File: config.mk
export PLATFORM = asap7
export DESIGN_NAME = wb_pipe_to_classic
export DESIGN_NICKNAME = d
export VERILOG_FILES = /design/src/rtl/wb_pipe_to_classic.sv
export SDC_FILE = /design/constraint.sdc
export NUM_CORES = 1
export LEC_CHECK = 0
export BUFFER_PORTS_ARGS = -buffer_cell BUFx2_ASAP7_75t_R
export CAP_MARGIN = 20
export CORE_ASPECT_RATIO = 2
export CORE_MARGIN = 3
export CORE_UTILIZATION = 52
export CORNER = BC
export DETAILED_ROUTE_END_ITERATION = 6
export PLACE_DENSITY = 0.91
export SYNTH_ARGS = -nofsm -noshare
export SYNTH_HDL_FRONTEND = slang
export SYNTH_SLANG_ARGS = --single-unit
File: constraint.sdc
# times in ps, capacitances in fF
create_clock -name CLK -period 330 [get_ports CLK]
set_input_delay 49.5 -clock CLK [delete_from_list [all_inputs] [get_ports CLK]]
set_output_delay 49.5 -clock CLK [all_outputs]
set_load 5 [all_outputs]
File: src/rtl/wb_pipe_to_classic.sv
// -----------------------------------------------------------------------------
// wb_pipe_to_classic
//
// Bridges a Wishbone pipelined-mode master (typically a skid buffer) onto a
// Wishbone classic-mode target. Only one request is outstanding at a time:
// the request is captured in IDLE, presented with C_STB held until the target
// terminates, and the termination is returned upstream as a registered
// single-cycle pulse.
//
// Parameters
//   AddressWidth  - address bits
//   DataWidth     - data bits (8/16/32/64)
//   Granularity   - bits per byte-select lane (SELWidth = DataWidth/Granularity)
//   TimeoutCycles - watchdog limit in BUSY cycles (timeout build only)
//
// Build option
//   WB_P2C_TIMEOUT_EN - when defined, a watchdog aborts a transfer the target
//                       never terminates and reports it upstream as P_ERR.
//
// Ports
//   CLK, RST                      clock, synchronous active-low reset
//   P_CYC/P_STB/P_WE/P_ADDR/
//   P_DAT_W/P_SEL                 pipelined-side request (in)
//   P_STALL/P_ACK/P_ERR/P_RTY/
//   P_DAT_R                       pipelined-side stall and termination (out)
//   C_CYC/C_STB/C_WE/C_ADDR/
//   C_DAT_W/C_SEL                 classic-side request (out)
//   C_ACK/C_ERR/C_RTY/C_DAT_R     classic-side termination (in)
// -----------------------------------------------------------------------------
module wb_pipe_to_classic #(
  parameter int  AddressWidth  = 16,
  parameter int  DataWidth     = 8,
  parameter int  Granularity   = 8,
  parameter int  TimeoutCycles = 255,
  localparam int SELWidth      = DataWidth / Granularity
) (
  input  logic                    CLK,
  input  logic                    RST,
  // pipelined side
  input  logic                    P_CYC,
  input  logic                    P_STB,
  input  logic                    P_WE,
  input  logic [AddressWidth-1:0] P_ADDR,
  input  logic [DataWidth-1:0]    P_DAT_W,
  input  logic [SELWidth-1:0]     P_SEL,
  output logic                    P_STALL,
  output logic                    P_ACK,
  output logic                    P_ERR,
  output logic                    P_RTY,
  output logic [DataWidth-1:0]    P_DAT_R,
  // classic side
  output logic                    C_CYC,
  output logic                    C_STB,
  output logic                    C_WE,
  output logic [AddressWidth-1:0] C_ADDR,
  output logic [DataWidth-1:0]    C_DAT_W,
  output logic [SELWidth-1:0]     C_SEL,
  input  logic                    C_ACK,
  input  logic                    C_ERR,
  input  logic                    C_RTY,
  input  logic [DataWidth-1:0]    C_DAT_R
);

  typedef enum logic {
    IDLE = 1'b0,
    BUSY = 1'b1
  } state_t;

  state_t state, state_next;

  logic accept;     // request captured this cycle
  logic term;       // target terminated the outstanding request
  logic timeout;    // watchdog expired (always 0 without the watchdog)
  logic p_cyc_q;    // P_CYC delayed one cycle, keeps C_CYC up between transfers
  logic busy;

  assign busy = (state == BUSY);

`ifdef WB_P2C_TIMEOUT_EN
  localparam int CntWidth = $clog2(TimeoutCycles + 1);
  localparam logic [CntWidth-1:0] TimeoutLast = CntWidth'(TimeoutCycles - 1);

  logic [CntWidth-1:0] wd_cnt;

  // Counts BUSY cycles without termination; the cycle in which the count
  // would reach TimeoutCycles is the last one the target is given.
  always_ff @(posedge CLK) begin
    if (!RST) begin
      wd_cnt <= '0;
    end else if (accept) begin
      wd_cnt <= '0;
    end else if (busy && !term) begin
      wd_cnt <= wd_cnt + 1'b1;
    end
  end

  logic wd_hit;
  assign wd_hit = (wd_cnt == TimeoutLast);
`endif

  // ---------------------------------------------------------------------------
  // FSM state register
  // ---------------------------------------------------------------------------
  // NOTE: state elements are written with <= so every flop samples the values
  // from before the edge; a blocking = here would leak same-edge updates into
  // later statements and break the register semantics.
  always_ff @(posedge CLK) begin
    if (!RST) state <= IDLE;
    else      state <= state_next;
  end

  // ---------------------------------------------------------------------------
  // FSM next state and control outputs
  // ---------------------------------------------------------------------------
  // NOTE: every signal driven here gets a default first, so no path leaves a
  // value unassigned and no latch is inferred.
  always_comb begin
    state_next = state;
    accept     = 1'b0;
    term       = 1'b0;
    timeout    = 1'b0;
    P_STALL    = busy;
    C_STB      = busy;
    C_CYC      = p_cyc_q | busy;

    unique case (state)
      IDLE: begin
        // target terminations are meaningless here and are not looked at
        if (P_CYC && P_STB) begin
          accept     = 1'b1;
          state_next = BUSY;
        end
      end
      BUSY: begin
        // An upstream abort wins over a same-cycle termination: the master
        // has abandoned the cycle and must not see a response for it.
        if (!P_CYC) begin
          state_next = IDLE;
        end else if (C_ACK || C_ERR || C_RTY) begin
          term       = 1'b1;
          state_next = IDLE;
        end
`ifdef WB_P2C_TIMEOUT_EN
        else if (wd_hit) begin
          timeout    = 1'b1;
          state_next = IDLE;
        end
`endif
      end
      default: state_next = IDLE;
    endcase
  end

  // ---------------------------------------------------------------------------
  // Request capture, upstream termination and data return
  // ---------------------------------------------------------------------------
  // NOTE: the datapath registers are reset along with the control so that the
  // classic bus and P_DAT_R show defined values straight out of reset.
  always_ff @(posedge CLK) begin
    if (!RST) begin
      p_cyc_q <= 1'b0;
      C_WE    <= 1'b0;
      C_ADDR  <= '0;
      C_DAT_W <= '0;
      C_SEL   <= '0;
      P_ACK   <= 1'b0;
      P_ERR   <= 1'b0;
      P_RTY   <= 1'b0;
      P_DAT_R <= '0;
    end else begin
      // A timeout forces C_CYC low for the P_ERR cycle even if the master
      // still holds P_CYC.
      p_cyc_q <= P_CYC && !timeout;
      P_ACK   <= 1'b0;
      P_ERR   <= 1'b0;
      P_RTY   <= 1'b0;

      if (accept) begin
        C_WE    <= P_WE;
        C_ADDR  <= P_ADDR;
        C_DAT_W <= P_DAT_W;
        C_SEL   <= P_SEL;
      end

      if (term) begin
        // ERR > RTY > ACK so exactly one upstream termination fires
        P_ERR   <= C_ERR;
        P_RTY   <= !C_ERR && C_RTY;
        P_ACK   <= !C_ERR && !C_RTY && C_ACK;
        P_DAT_R <= C_DAT_R;
      end

      if (timeout) begin
        P_ERR <= 1'b1;
      end
    end
  end

endmodule

== Word-level counts from Yosys, hierarchy flattened ==
Cells that the tools add are included.
Operators by class
  multiplexer cells: 8
  bitwise operators: 2
  reduce and logical (&&, ||, !) cells: 9
Operators by type and width (count)
  2-to-1 mux 1 bit: 7
  logical AND 1 bit: 4
  logical NOT 1 bit: 2
  logical OR 1 bit: 2
  one-hot mux 1 bit (2 select lines): 1
  AND reduction 2 bit: 1
  NOT 1 bit: 1
  bitwise OR 1 bit: 1
Word-level totals
  register bits after elaboration: 39
  input bits: 41
  output and inout port bits: 40

== Longest topological paths before layout ==
Gate-level depths: netlist of run 1.
  word-level depth: 6
  gate-level depth with buffers: 4

== Worst setup path before layout of run 1 ==
OpenSTA, ideal clock, no wires.
  kind: reg2out
  from: register state (netlist: C_STB)
  to: output P_STALL
  arrival time: 108.1 ps
  required time: 280.5 ps
  setup slack: 172.4 ps
  stages on the path, launching flop included: 3
  buffers on the path: 1
  cells stage by stage: DFFHQNx1 > INVx1 > BUFx2
RTL lines
  from (decl): RTL line 69  | state_t state, state_next;
  from (signal assigned): RTL line 109  | else state <= state_next;
  to (decl): RTL line 46  | output logic P_STALL,
No word-level cell between the ends.

== Final worst setup path of run 1 ==
  from: register state (netlist: C_STB)
  to: output P_STALL
No word-level cell between the ends.

==> results of run 1 <==
report_power, final:
group / total, uW / switching, uW / leakage [uW] / internal (uW)
registers: 197 / 7.57 / 0.00634 / 190
logic: 76.0 / 41.4 / 0.0110 / 34.6
clock network: 95.5 / 56.7 / 0.000435 / 38.8
total: 369 / 106 / 0.0178 / 263
worst max-delay path, cell delays in order, from the launching register on:
cell	delay (ps)
DFFHQNx1	73
INVx1	23
BUFx2	24
routing by layer:
layer / share of wire / vias to the layer above / global-route usage
M4: 0.20 / 44 / 0.0529
M7: 0 / - / 0
M2: 0.27 / 804 / 0.0627
M1: - / 703 / -
M5: 0.13 / 0 / 0.0368
M6: 0 / 0 / 0
M3: 0.39 / 116 / 0.0751
area by class of cell:
class	count	area, um^2
Clock buffer	8	0.671
Fill cell	226	10.9
Inverter	41	1.81
Multi-Input combinational cell	79	8.68
Sequential cell	39	11.4
Tap cell	66	1.92
Timing Repair Buffer	81	5.98
sequential cells by signal (all words and copies together), names as in the netlist:
name / cells
C_WE: 1
C_DAT_W: 8
P_DAT_R: 8
P_ERR: 1
C_STB: 1
P_ACK: 1
C_ADDR: 16
p_cyc_q: 1
C_SEL: 1
P_RTY: 1
logic make-up (layout without fill, tap and decap cells):
group           Yosys count  in the layout  synth area share
buf+inv                  53            130             0.131
flops                    39             39             0.493
simple gates             44             44             0.200
compound gates           35             35             0.176
cell usage in the layout (no fill, tap or decap), drive strengths merged:
cell type | Yosys | final
AND2 | 3 | 3
AND3 | 1 | 1
AND4 | 1 | 1
AND5 | 1 | 1
AO21 | 1 | 1
BUF | 12 | 89
DFFHQN | 39 | 39
INV | 41 | 41
NAND2 | 27 | 27
NAND3 | 1 | 1
NOR3 | 2 | 2
OA211 | 34 | 34
OR4 | 8 | 8
through the flow:
step / utilization / instances / cell area [um^2] / hold slack, ps
final: 0.735 / 314 / 30.4 / 21.8
after global routing: 0.735 / 314 / 30.4 / 20.5
after CTS: 0.735 / 314 / 30.4 / 21.2
after detailed placement: 0.719 / 306 / 29.8 / 51.6
after global placement: 0.719 / 306 / 29.8 / 51.3
after floorplan: - / 171 / 23.1 / 49.0
final timing paths:
check,start,endpoint,depth (start not counted)
setup reg to reg,C_STB,C_ADDR[0],4
hold / removal,C_ERR,P_ERR,2
setup / recovery,C_STB,P_STALL,2
hold reg to reg,P_DAT_R[4],P_DAT_R[4],2
==> metrics.yaml, run 1 <==
synth_flop_cell: "DFFHQNx1"
outcome: "complete, no violations"
finalSetupViolations: 0
endpoint_kind: "primary output"
postRouteAntennaNets: 0
synth_top_area_cell: "DFFHQNx1"
area_delta_synth_final_pct: 31.9
r2r_slack_ps: 126
dr_wl_m4_um: 127
die_w_um: 10.7
ys_warn_count: 1
setup_ws_ps: 121
slew_violations: 0
path_class: "reg2out"
cts.path.max_buffers: 2
htreeDepth: 2
die-area_um2: 165
hpwlAfterDp_um: 528
hold_viol: 0
vias: 1667
rsz0062_at_grt: "no"
dieHeight_um: 15.4
synth_top_area_frac: 0.493
cts_resized: 0
grt_pass1_wl_um: 904
grt_pass1_vias: 1692
drtIter0Drc: 58
critPathLaunchType: "register"
ir_drop_v: 0.00400
num_rows: 33
port_buffers: 80
grt.total_usage: 0.0450
clock_latency_ps: 38
skew_ps: 2.82
fin_crit_sh: 0.634
ys_types: 17
worstPathRequired_ps: 281
cts_buffers: 5
fin_setup_tns_ps: 0
synth_most_common_cell: "INVx1"
ctsHoldBuffers: 0
initial_utilization: 0.557
io_pins: 81
slew_headroom: 0.738
synthArstFlopShare: 0
gp_congestion: 0.516
synth_area_leaders: "DFFHQNx1, OA211x2, NAND2x1"
worst_pin_slew_ps: 83.9
routedWlPerCell_um: 1.98
nNetsFinal: 288
ys_seq_area_frac: 0.493
p_per_area_nw_per_um2: 12100
drt_first_pass_iters: 4
ctsRootBufferMaster: "BUFx2"
dp_slack_ps: 124
fin_crit_ps: 209
final_layout_size_suffix_gt1_frac: 0.556
grt_max_degree: 39
wl_um: 621
core_um2: 41.4
crit_fanout: 13
ys_seq_elements: 39
drcViolationCount: 0
avgSynthCellArea_um2: 0.135
synth_commonest_cells: "INVx1, DFFHQNx1, OA211x2"
wl_m2_um: 169
cap_viol_max_count: 0
arrival_ps: 160
fmax_mhz: 4780
netlist_instances: 171
overflow: 0
cts_tree: "done"
hp-class: "in2reg"
power_uw: 369
cts_setup_buffers: 0
antenna_cells: 0
clk_pin_slew_worst_paths_ps: 26
syn_nets: 212
cts.sinks: 39
vias_per_cell: 5.31
netlist_area_um2: 23.1
route.m3.wl_um: 245
p_leak_uw: 0.0178
Note: power is estimated with default switching activity, not from simulation.
==> run 2, diff against run 1 <==
CORE_UTILIZATION = 43   (was 52)
PLACE_DENSITY = 0.82   (was 0.91)
clock period = 180 ps   (was 330 ps; I/O delays follow)
==> run 2 against run 1 <==
  * Register-to-register slack got worse by 86 ps
  * Critical endpoint unchanged
  * Count of clock-buffer cells in the layout decreased by 1
  * Sequential power increased by 83%
  * Critical path type unchanged
  * Clock skew increased by 0.11 ps
==> metrics.yaml, run 2 (synthesis results as in run 1) <==
fin_setup_tns_ps: 0
htreeDepth: 2
drt_first_pass_iters: 3
overflow: 0
num_rows: 37
postRouteAntennaNets: 0
vias_per_cell: 5.19
cap_viol_max_count: 0
hpwlAfterDp_um: 523
final_util: 0.609
worstHoldStart: "C_ACK"
initial_utilization: 0.450
clock_latency_ps: 39
dr_wl_m4_um: 92
rr_startpoint: "C_STB"
dieHeight_um: 16.4
ctsRootBufferMaster: "BUFx2"
port_buffers: 80
drcViolationCount: 0
largest_register_ffs: 16
slew_violations: 0
r2r_slack_ps: 40
skew_ps: 2.93
largest_registers: "C_ADDR (16), C_DAT_W (8), P_DAT_R (8)"
worstPathRequired_ps: 153
layout_commonest_cell: "BUFx2"
grt_pass1_wl_um: 933
cts_tree: "done"
hp-class: "in2reg"
crit_fanout: 12
placed_cells: 316
path_class: "reg2out"
rsz0062_at_grt: "no"
finalSetupViolations: 0
startpoint: "C_STB"
fin_area_um2: 31.2
placed_area_um2: 30.2
endpoint_kind: "primary output"
route.m3.wl_um: 238
outcome: "complete, no violations"
hold_viol: 0
nFillCells: 287
multi_input_area_um2: 8.68
fin_crit_sh: 0.933
instances_no_fill: 327
grt.total_usage: 0.0417
vias: 1696
critPathLaunchType: "register"
cts.path.max_buffers: 2
fin_crit_ps: 168
arrival_ps: 141
min_delay_path_depth: 2
worst_pin_slew_ps: 77.2
slew_headroom: 0.759
final_layout_size_suffix_gt1_frac: 0.565
layout_common_cells: "BUFx2, INVx1, DFFHQNx1"
r2r_cells: 5
timing.hold.ws_ps: 5.21
die_w_um: 11.2
worstHoldEndpoint: "P_ACK"
p_per_area_nw_per_um2: 22600
gp_congestion: 0.472
ir_drop_v: 0.0110
grt_max_degree: 39
die-area_um2: 183
wl_um: 630
nNetsFinal: 293
p_leak_uw: 0.0184
cts.sinks: 39
routedWlPerCell_um: 1.93
cts_buffers: 5
regArea_um2: 11.4
grt_pass1_vias: 1759
r2r-end: "C_ADDR[7]"
drtIter0Drc: 19
top_register: "C_ADDR"
antenna_cells: 0
core_um2: 51.2
clk_pin_slew_worst_paths_ps: 26
io_pins: 81
wl_m2_um: 176
fmax_mhz: 5950
area_delta_synth_final_pct: 35.2
## run 2: worst max-delay path, stage by stage, from the launching register on
cell and delay, ps:
DFFHQNx1 42, BUFx3 24, INVx1 14, BUFx2 22
## run 2: layout make-up
class	instances	area share
clock inverters	1	0.00234
well taps	74	0.0692
inverters	41	0.0580
multi-input cells	79	0.278
repair buffers	86	0.205
flip-flops and latches	39	0.365
clock buffers	7	0.0229
## run 2: stage by stage
stage	worst slack [ps]	power (uW)
2_1_floorplan	40.7	469
3_3_place_gp	34.1	514
3_5_place_dp	31.8	516
4_1_cts	9.95	711
5_1_grt	2.43	727
6_report	12.0	705
## run 2: layer usage
| layer | global-route usage | up-vias | part of all wire |
|---|---|---|---|
| M7 | 0 | - | 0 |
| M6 | 0 | 0 | 0 |
| M5 | 0.0503 | 2 | 0.19 |
| M4 | 0.0318 | 54 | 0.15 |
| M3 | 0.0673 | 106 | 0.38 |
| M2 | 0.0619 | 821 | 0.28 |
| M1 | - | 713 | - |
## run 2: worst max-delay path by stage
| stage | slack, ps | end |
|---|---|---|
| 2_1_floorplan | 41 | P_DAT_R[0] |
| 3_3_place_gp | 34 | P_ACK |
| 3_5_place_dp | 32 | P_ACK |
| 4_1_cts | 10 | P_STALL |
| 5_1_grt | 2 | P_STALL |
| 6_report | 12 | P_STALL |
## run 2: timing repair
item                                    in CTS  in global routing
gates resized for setup                      0                  0
hold buffers                                 1                  1
endpoints found under the setup margin       2                  0
setup buffers                                1                  0
endpoints found under the hold margin        1                  1
## run 2: report_power, final
| group | leakage (uW) | internal [uW] | switching, uW | total, uW |
|---|---|---|---|---|
| logic | 0.0114 | 65.1 | 78.1 | 143 |
| clock network | 0.000582 | 91.5 | 111 | 202 |
| registers | 0.00634 | 348 | 11.8 | 360 |
| total | 0.0184 | 504 | 201 | 705 |
==> run 3, diff against run 2 <==
--- a/config.mk
+++ b/config.mk
@@ -13,4 +13,5 @@
 export CORNER = BC
 export DETAILED_ROUTE_END_ITERATION = 6
+export GPL_TIMING_DRIVEN = 0
 export PLACE_DENSITY = 0.82
 export SYNTH_ARGS = -nofsm -noshare
==> constraint.sdc (replaced) <==
# times in ps, capacitances in fF
create_clock -name CLK -period 180 [get_ports CLK]
set_input_delay 27 -clock CLK [delete_from_list [all_inputs] [get_ports CLK]]
set_output_delay 27 -clock CLK [all_outputs]
set_load 10 [all_outputs]
==> run 3 against run 2 <==
  * Sequential cell count unchanged
  * Power up 2.0%
  * Core utilization up 1.5 points
  * Worst setup slack worse by 4.2 ps
  * Hold slack worse by 2.7 ps
  * Final area up 2.4%
  * Fmax down 2.4%
  * Critical path depth unchanged
  * Largest power group unchanged
==> metrics.yaml, run 3 (synthesis results as in run 1) <==
ir_drop_v: 0.00870
largest_registers: "C_ADDR (16), C_DAT_W (8), P_DAT_R (8)"
dieHeight_um: 16.4
fin_crit_ps: 172
path_class: "reg2out"
antenna_cells: 0
core_um2: 51.2
p_per_area_nw_per_um2: 22500
gp_congestion: 0.477
hpwlAfterDp_um: 551
arrival_ps: 145
endpoint_kind: "primary output"
vias_per_cell: 5.16
postRouteAntennaNets: 0
grt.total_usage: 0.0430
cts_buffers: 5
outcome: "complete, no violations"
clock_latency_ps: 39
crit_fanout: 4
drtIter0Drc: 44
top_register: "C_ADDR"
ctsRootBufferMaster: "BUFx2"
critPathLaunchType: "register"
skew_ps: 2.68
num_rows: 37
cts.path.max_buffers: 2
vias: 1728
p_leak_uw: 0.0192
area_delta_synth_final_pct: 38.4
fin_crit_sh: 0.957
layout_commonest_cell: "BUFx2"
clk_pin_slew_worst_paths_ps: 25
io_pins: 81
die_w_um: 11.2
htreeDepth: 2
drcViolationCount: 0
overflow: 0
port_buffers: 79
rsz0062_at_grt: "no"
die-area_um2: 183
hp-class: "in2reg"
largest_register_ffs: 16
cts_tree: "done"
grt_pass1_vias: 1782
finalSetupViolations: 0
grt_max_degree: 12
fmax_mhz: 5810
final_layout_size_suffix_gt1_frac: 0.582
cap_viol_max_count: 0
layout_common_cells: "BUFx2, INVx1, DFFHQNx1"
drt_first_pass_iters: 2
placed_cells: 324
slew_violations: 0
worstPathRequired_ps: 153
hold_viol: 0
slew_headroom: 0.883
worst_pin_slew_ps: 37.4
grt_pass1_wl_um: 950
instances_no_fill: 335
wl_um: 645
nNetsFinal: 301
cts.sinks: 39
fin_setup_tns_ps: 0
initial_utilization: 0.450
routedWlPerCell_um: 1.93
==> run 3: cell types whose count changed in the layout (fill, tap and decap cells not counted), sizes merged <==
| cell | previous run | this run |
|---|---|---|
| INV | 42 | 41 |
| BUF | 93 | 102 |
==> run 3: final cells by class <==
class | count | area, um^2
Fill cell | 289 | 19.3
Sequential cell | 39 | 11.4
Multi-Input combinational cell | 79 | 8.68
Timing Repair Buffer | 82 | 6.02
Tap cell | 74 | 2.16
Inverter | 41 | 1.81
Buffer | 12 | 1.21
Clock buffer | 8 | 0.671
==> run 3: metal layers <==
metal,GRT usage,vias up,wire [um]
M2,0.0640,835,184
M1,-,729,-
M3,0.0731,112,255
M7,0,-,0
M5,0.0475,0,113
M6,0,0,0
M4,0.0318,52,91
==> run 3: worst paths after layout <==
path              startpoint          to  slack, ps  cells past startpoint
setup / recovery       C_STB     P_STALL          8                      3
hold / removal         C_RTY       P_RTY          3                      2
hold reg to reg   P_DAT_R[7]  P_DAT_R[7]         52                      2
setup reg to reg       C_STB   C_ADDR[0]         31                      4
==> run 3: repair_timing <==
item,CTS,global route
setup endpoints to repair,2,1
setup buffers,2,0
hold buffers,1,0
pin swaps,0,0
endpoints found under the hold margin,1,0
resized for setup,1,1
==> run 3: critical path, cell delays in order, from the launching register on <==
cell and delay, ps:
DFFHQNx2 50, INVx1 14, BUFx2 15, BUFx2 25
==> run 3: metrics by stage <==
stage               cell area, um^2  worst slack [ps]  power [uW]  utilization  hold WS [ps]
global placement               31.0              31.3         556        0.605          43.6
global route                   31.9             0.500         741        0.623         0.400
detailed placement             31.0              31.1         557        0.605          43.7
floorplan                      23.1              21.4         504            -          26.5
finish                         31.9              7.79         719        0.623          2.55
CTS                            31.9              3.88         726        0.623          1.30
==> run 3: power breakdown <==
part	internal (uW)	total, uW	leakage, uW	switching, uW
Combinational	69.8	184	0.0124	114
Sequential	348	360	0.00639	12.0
Clock	71.1	175	0.000435	104
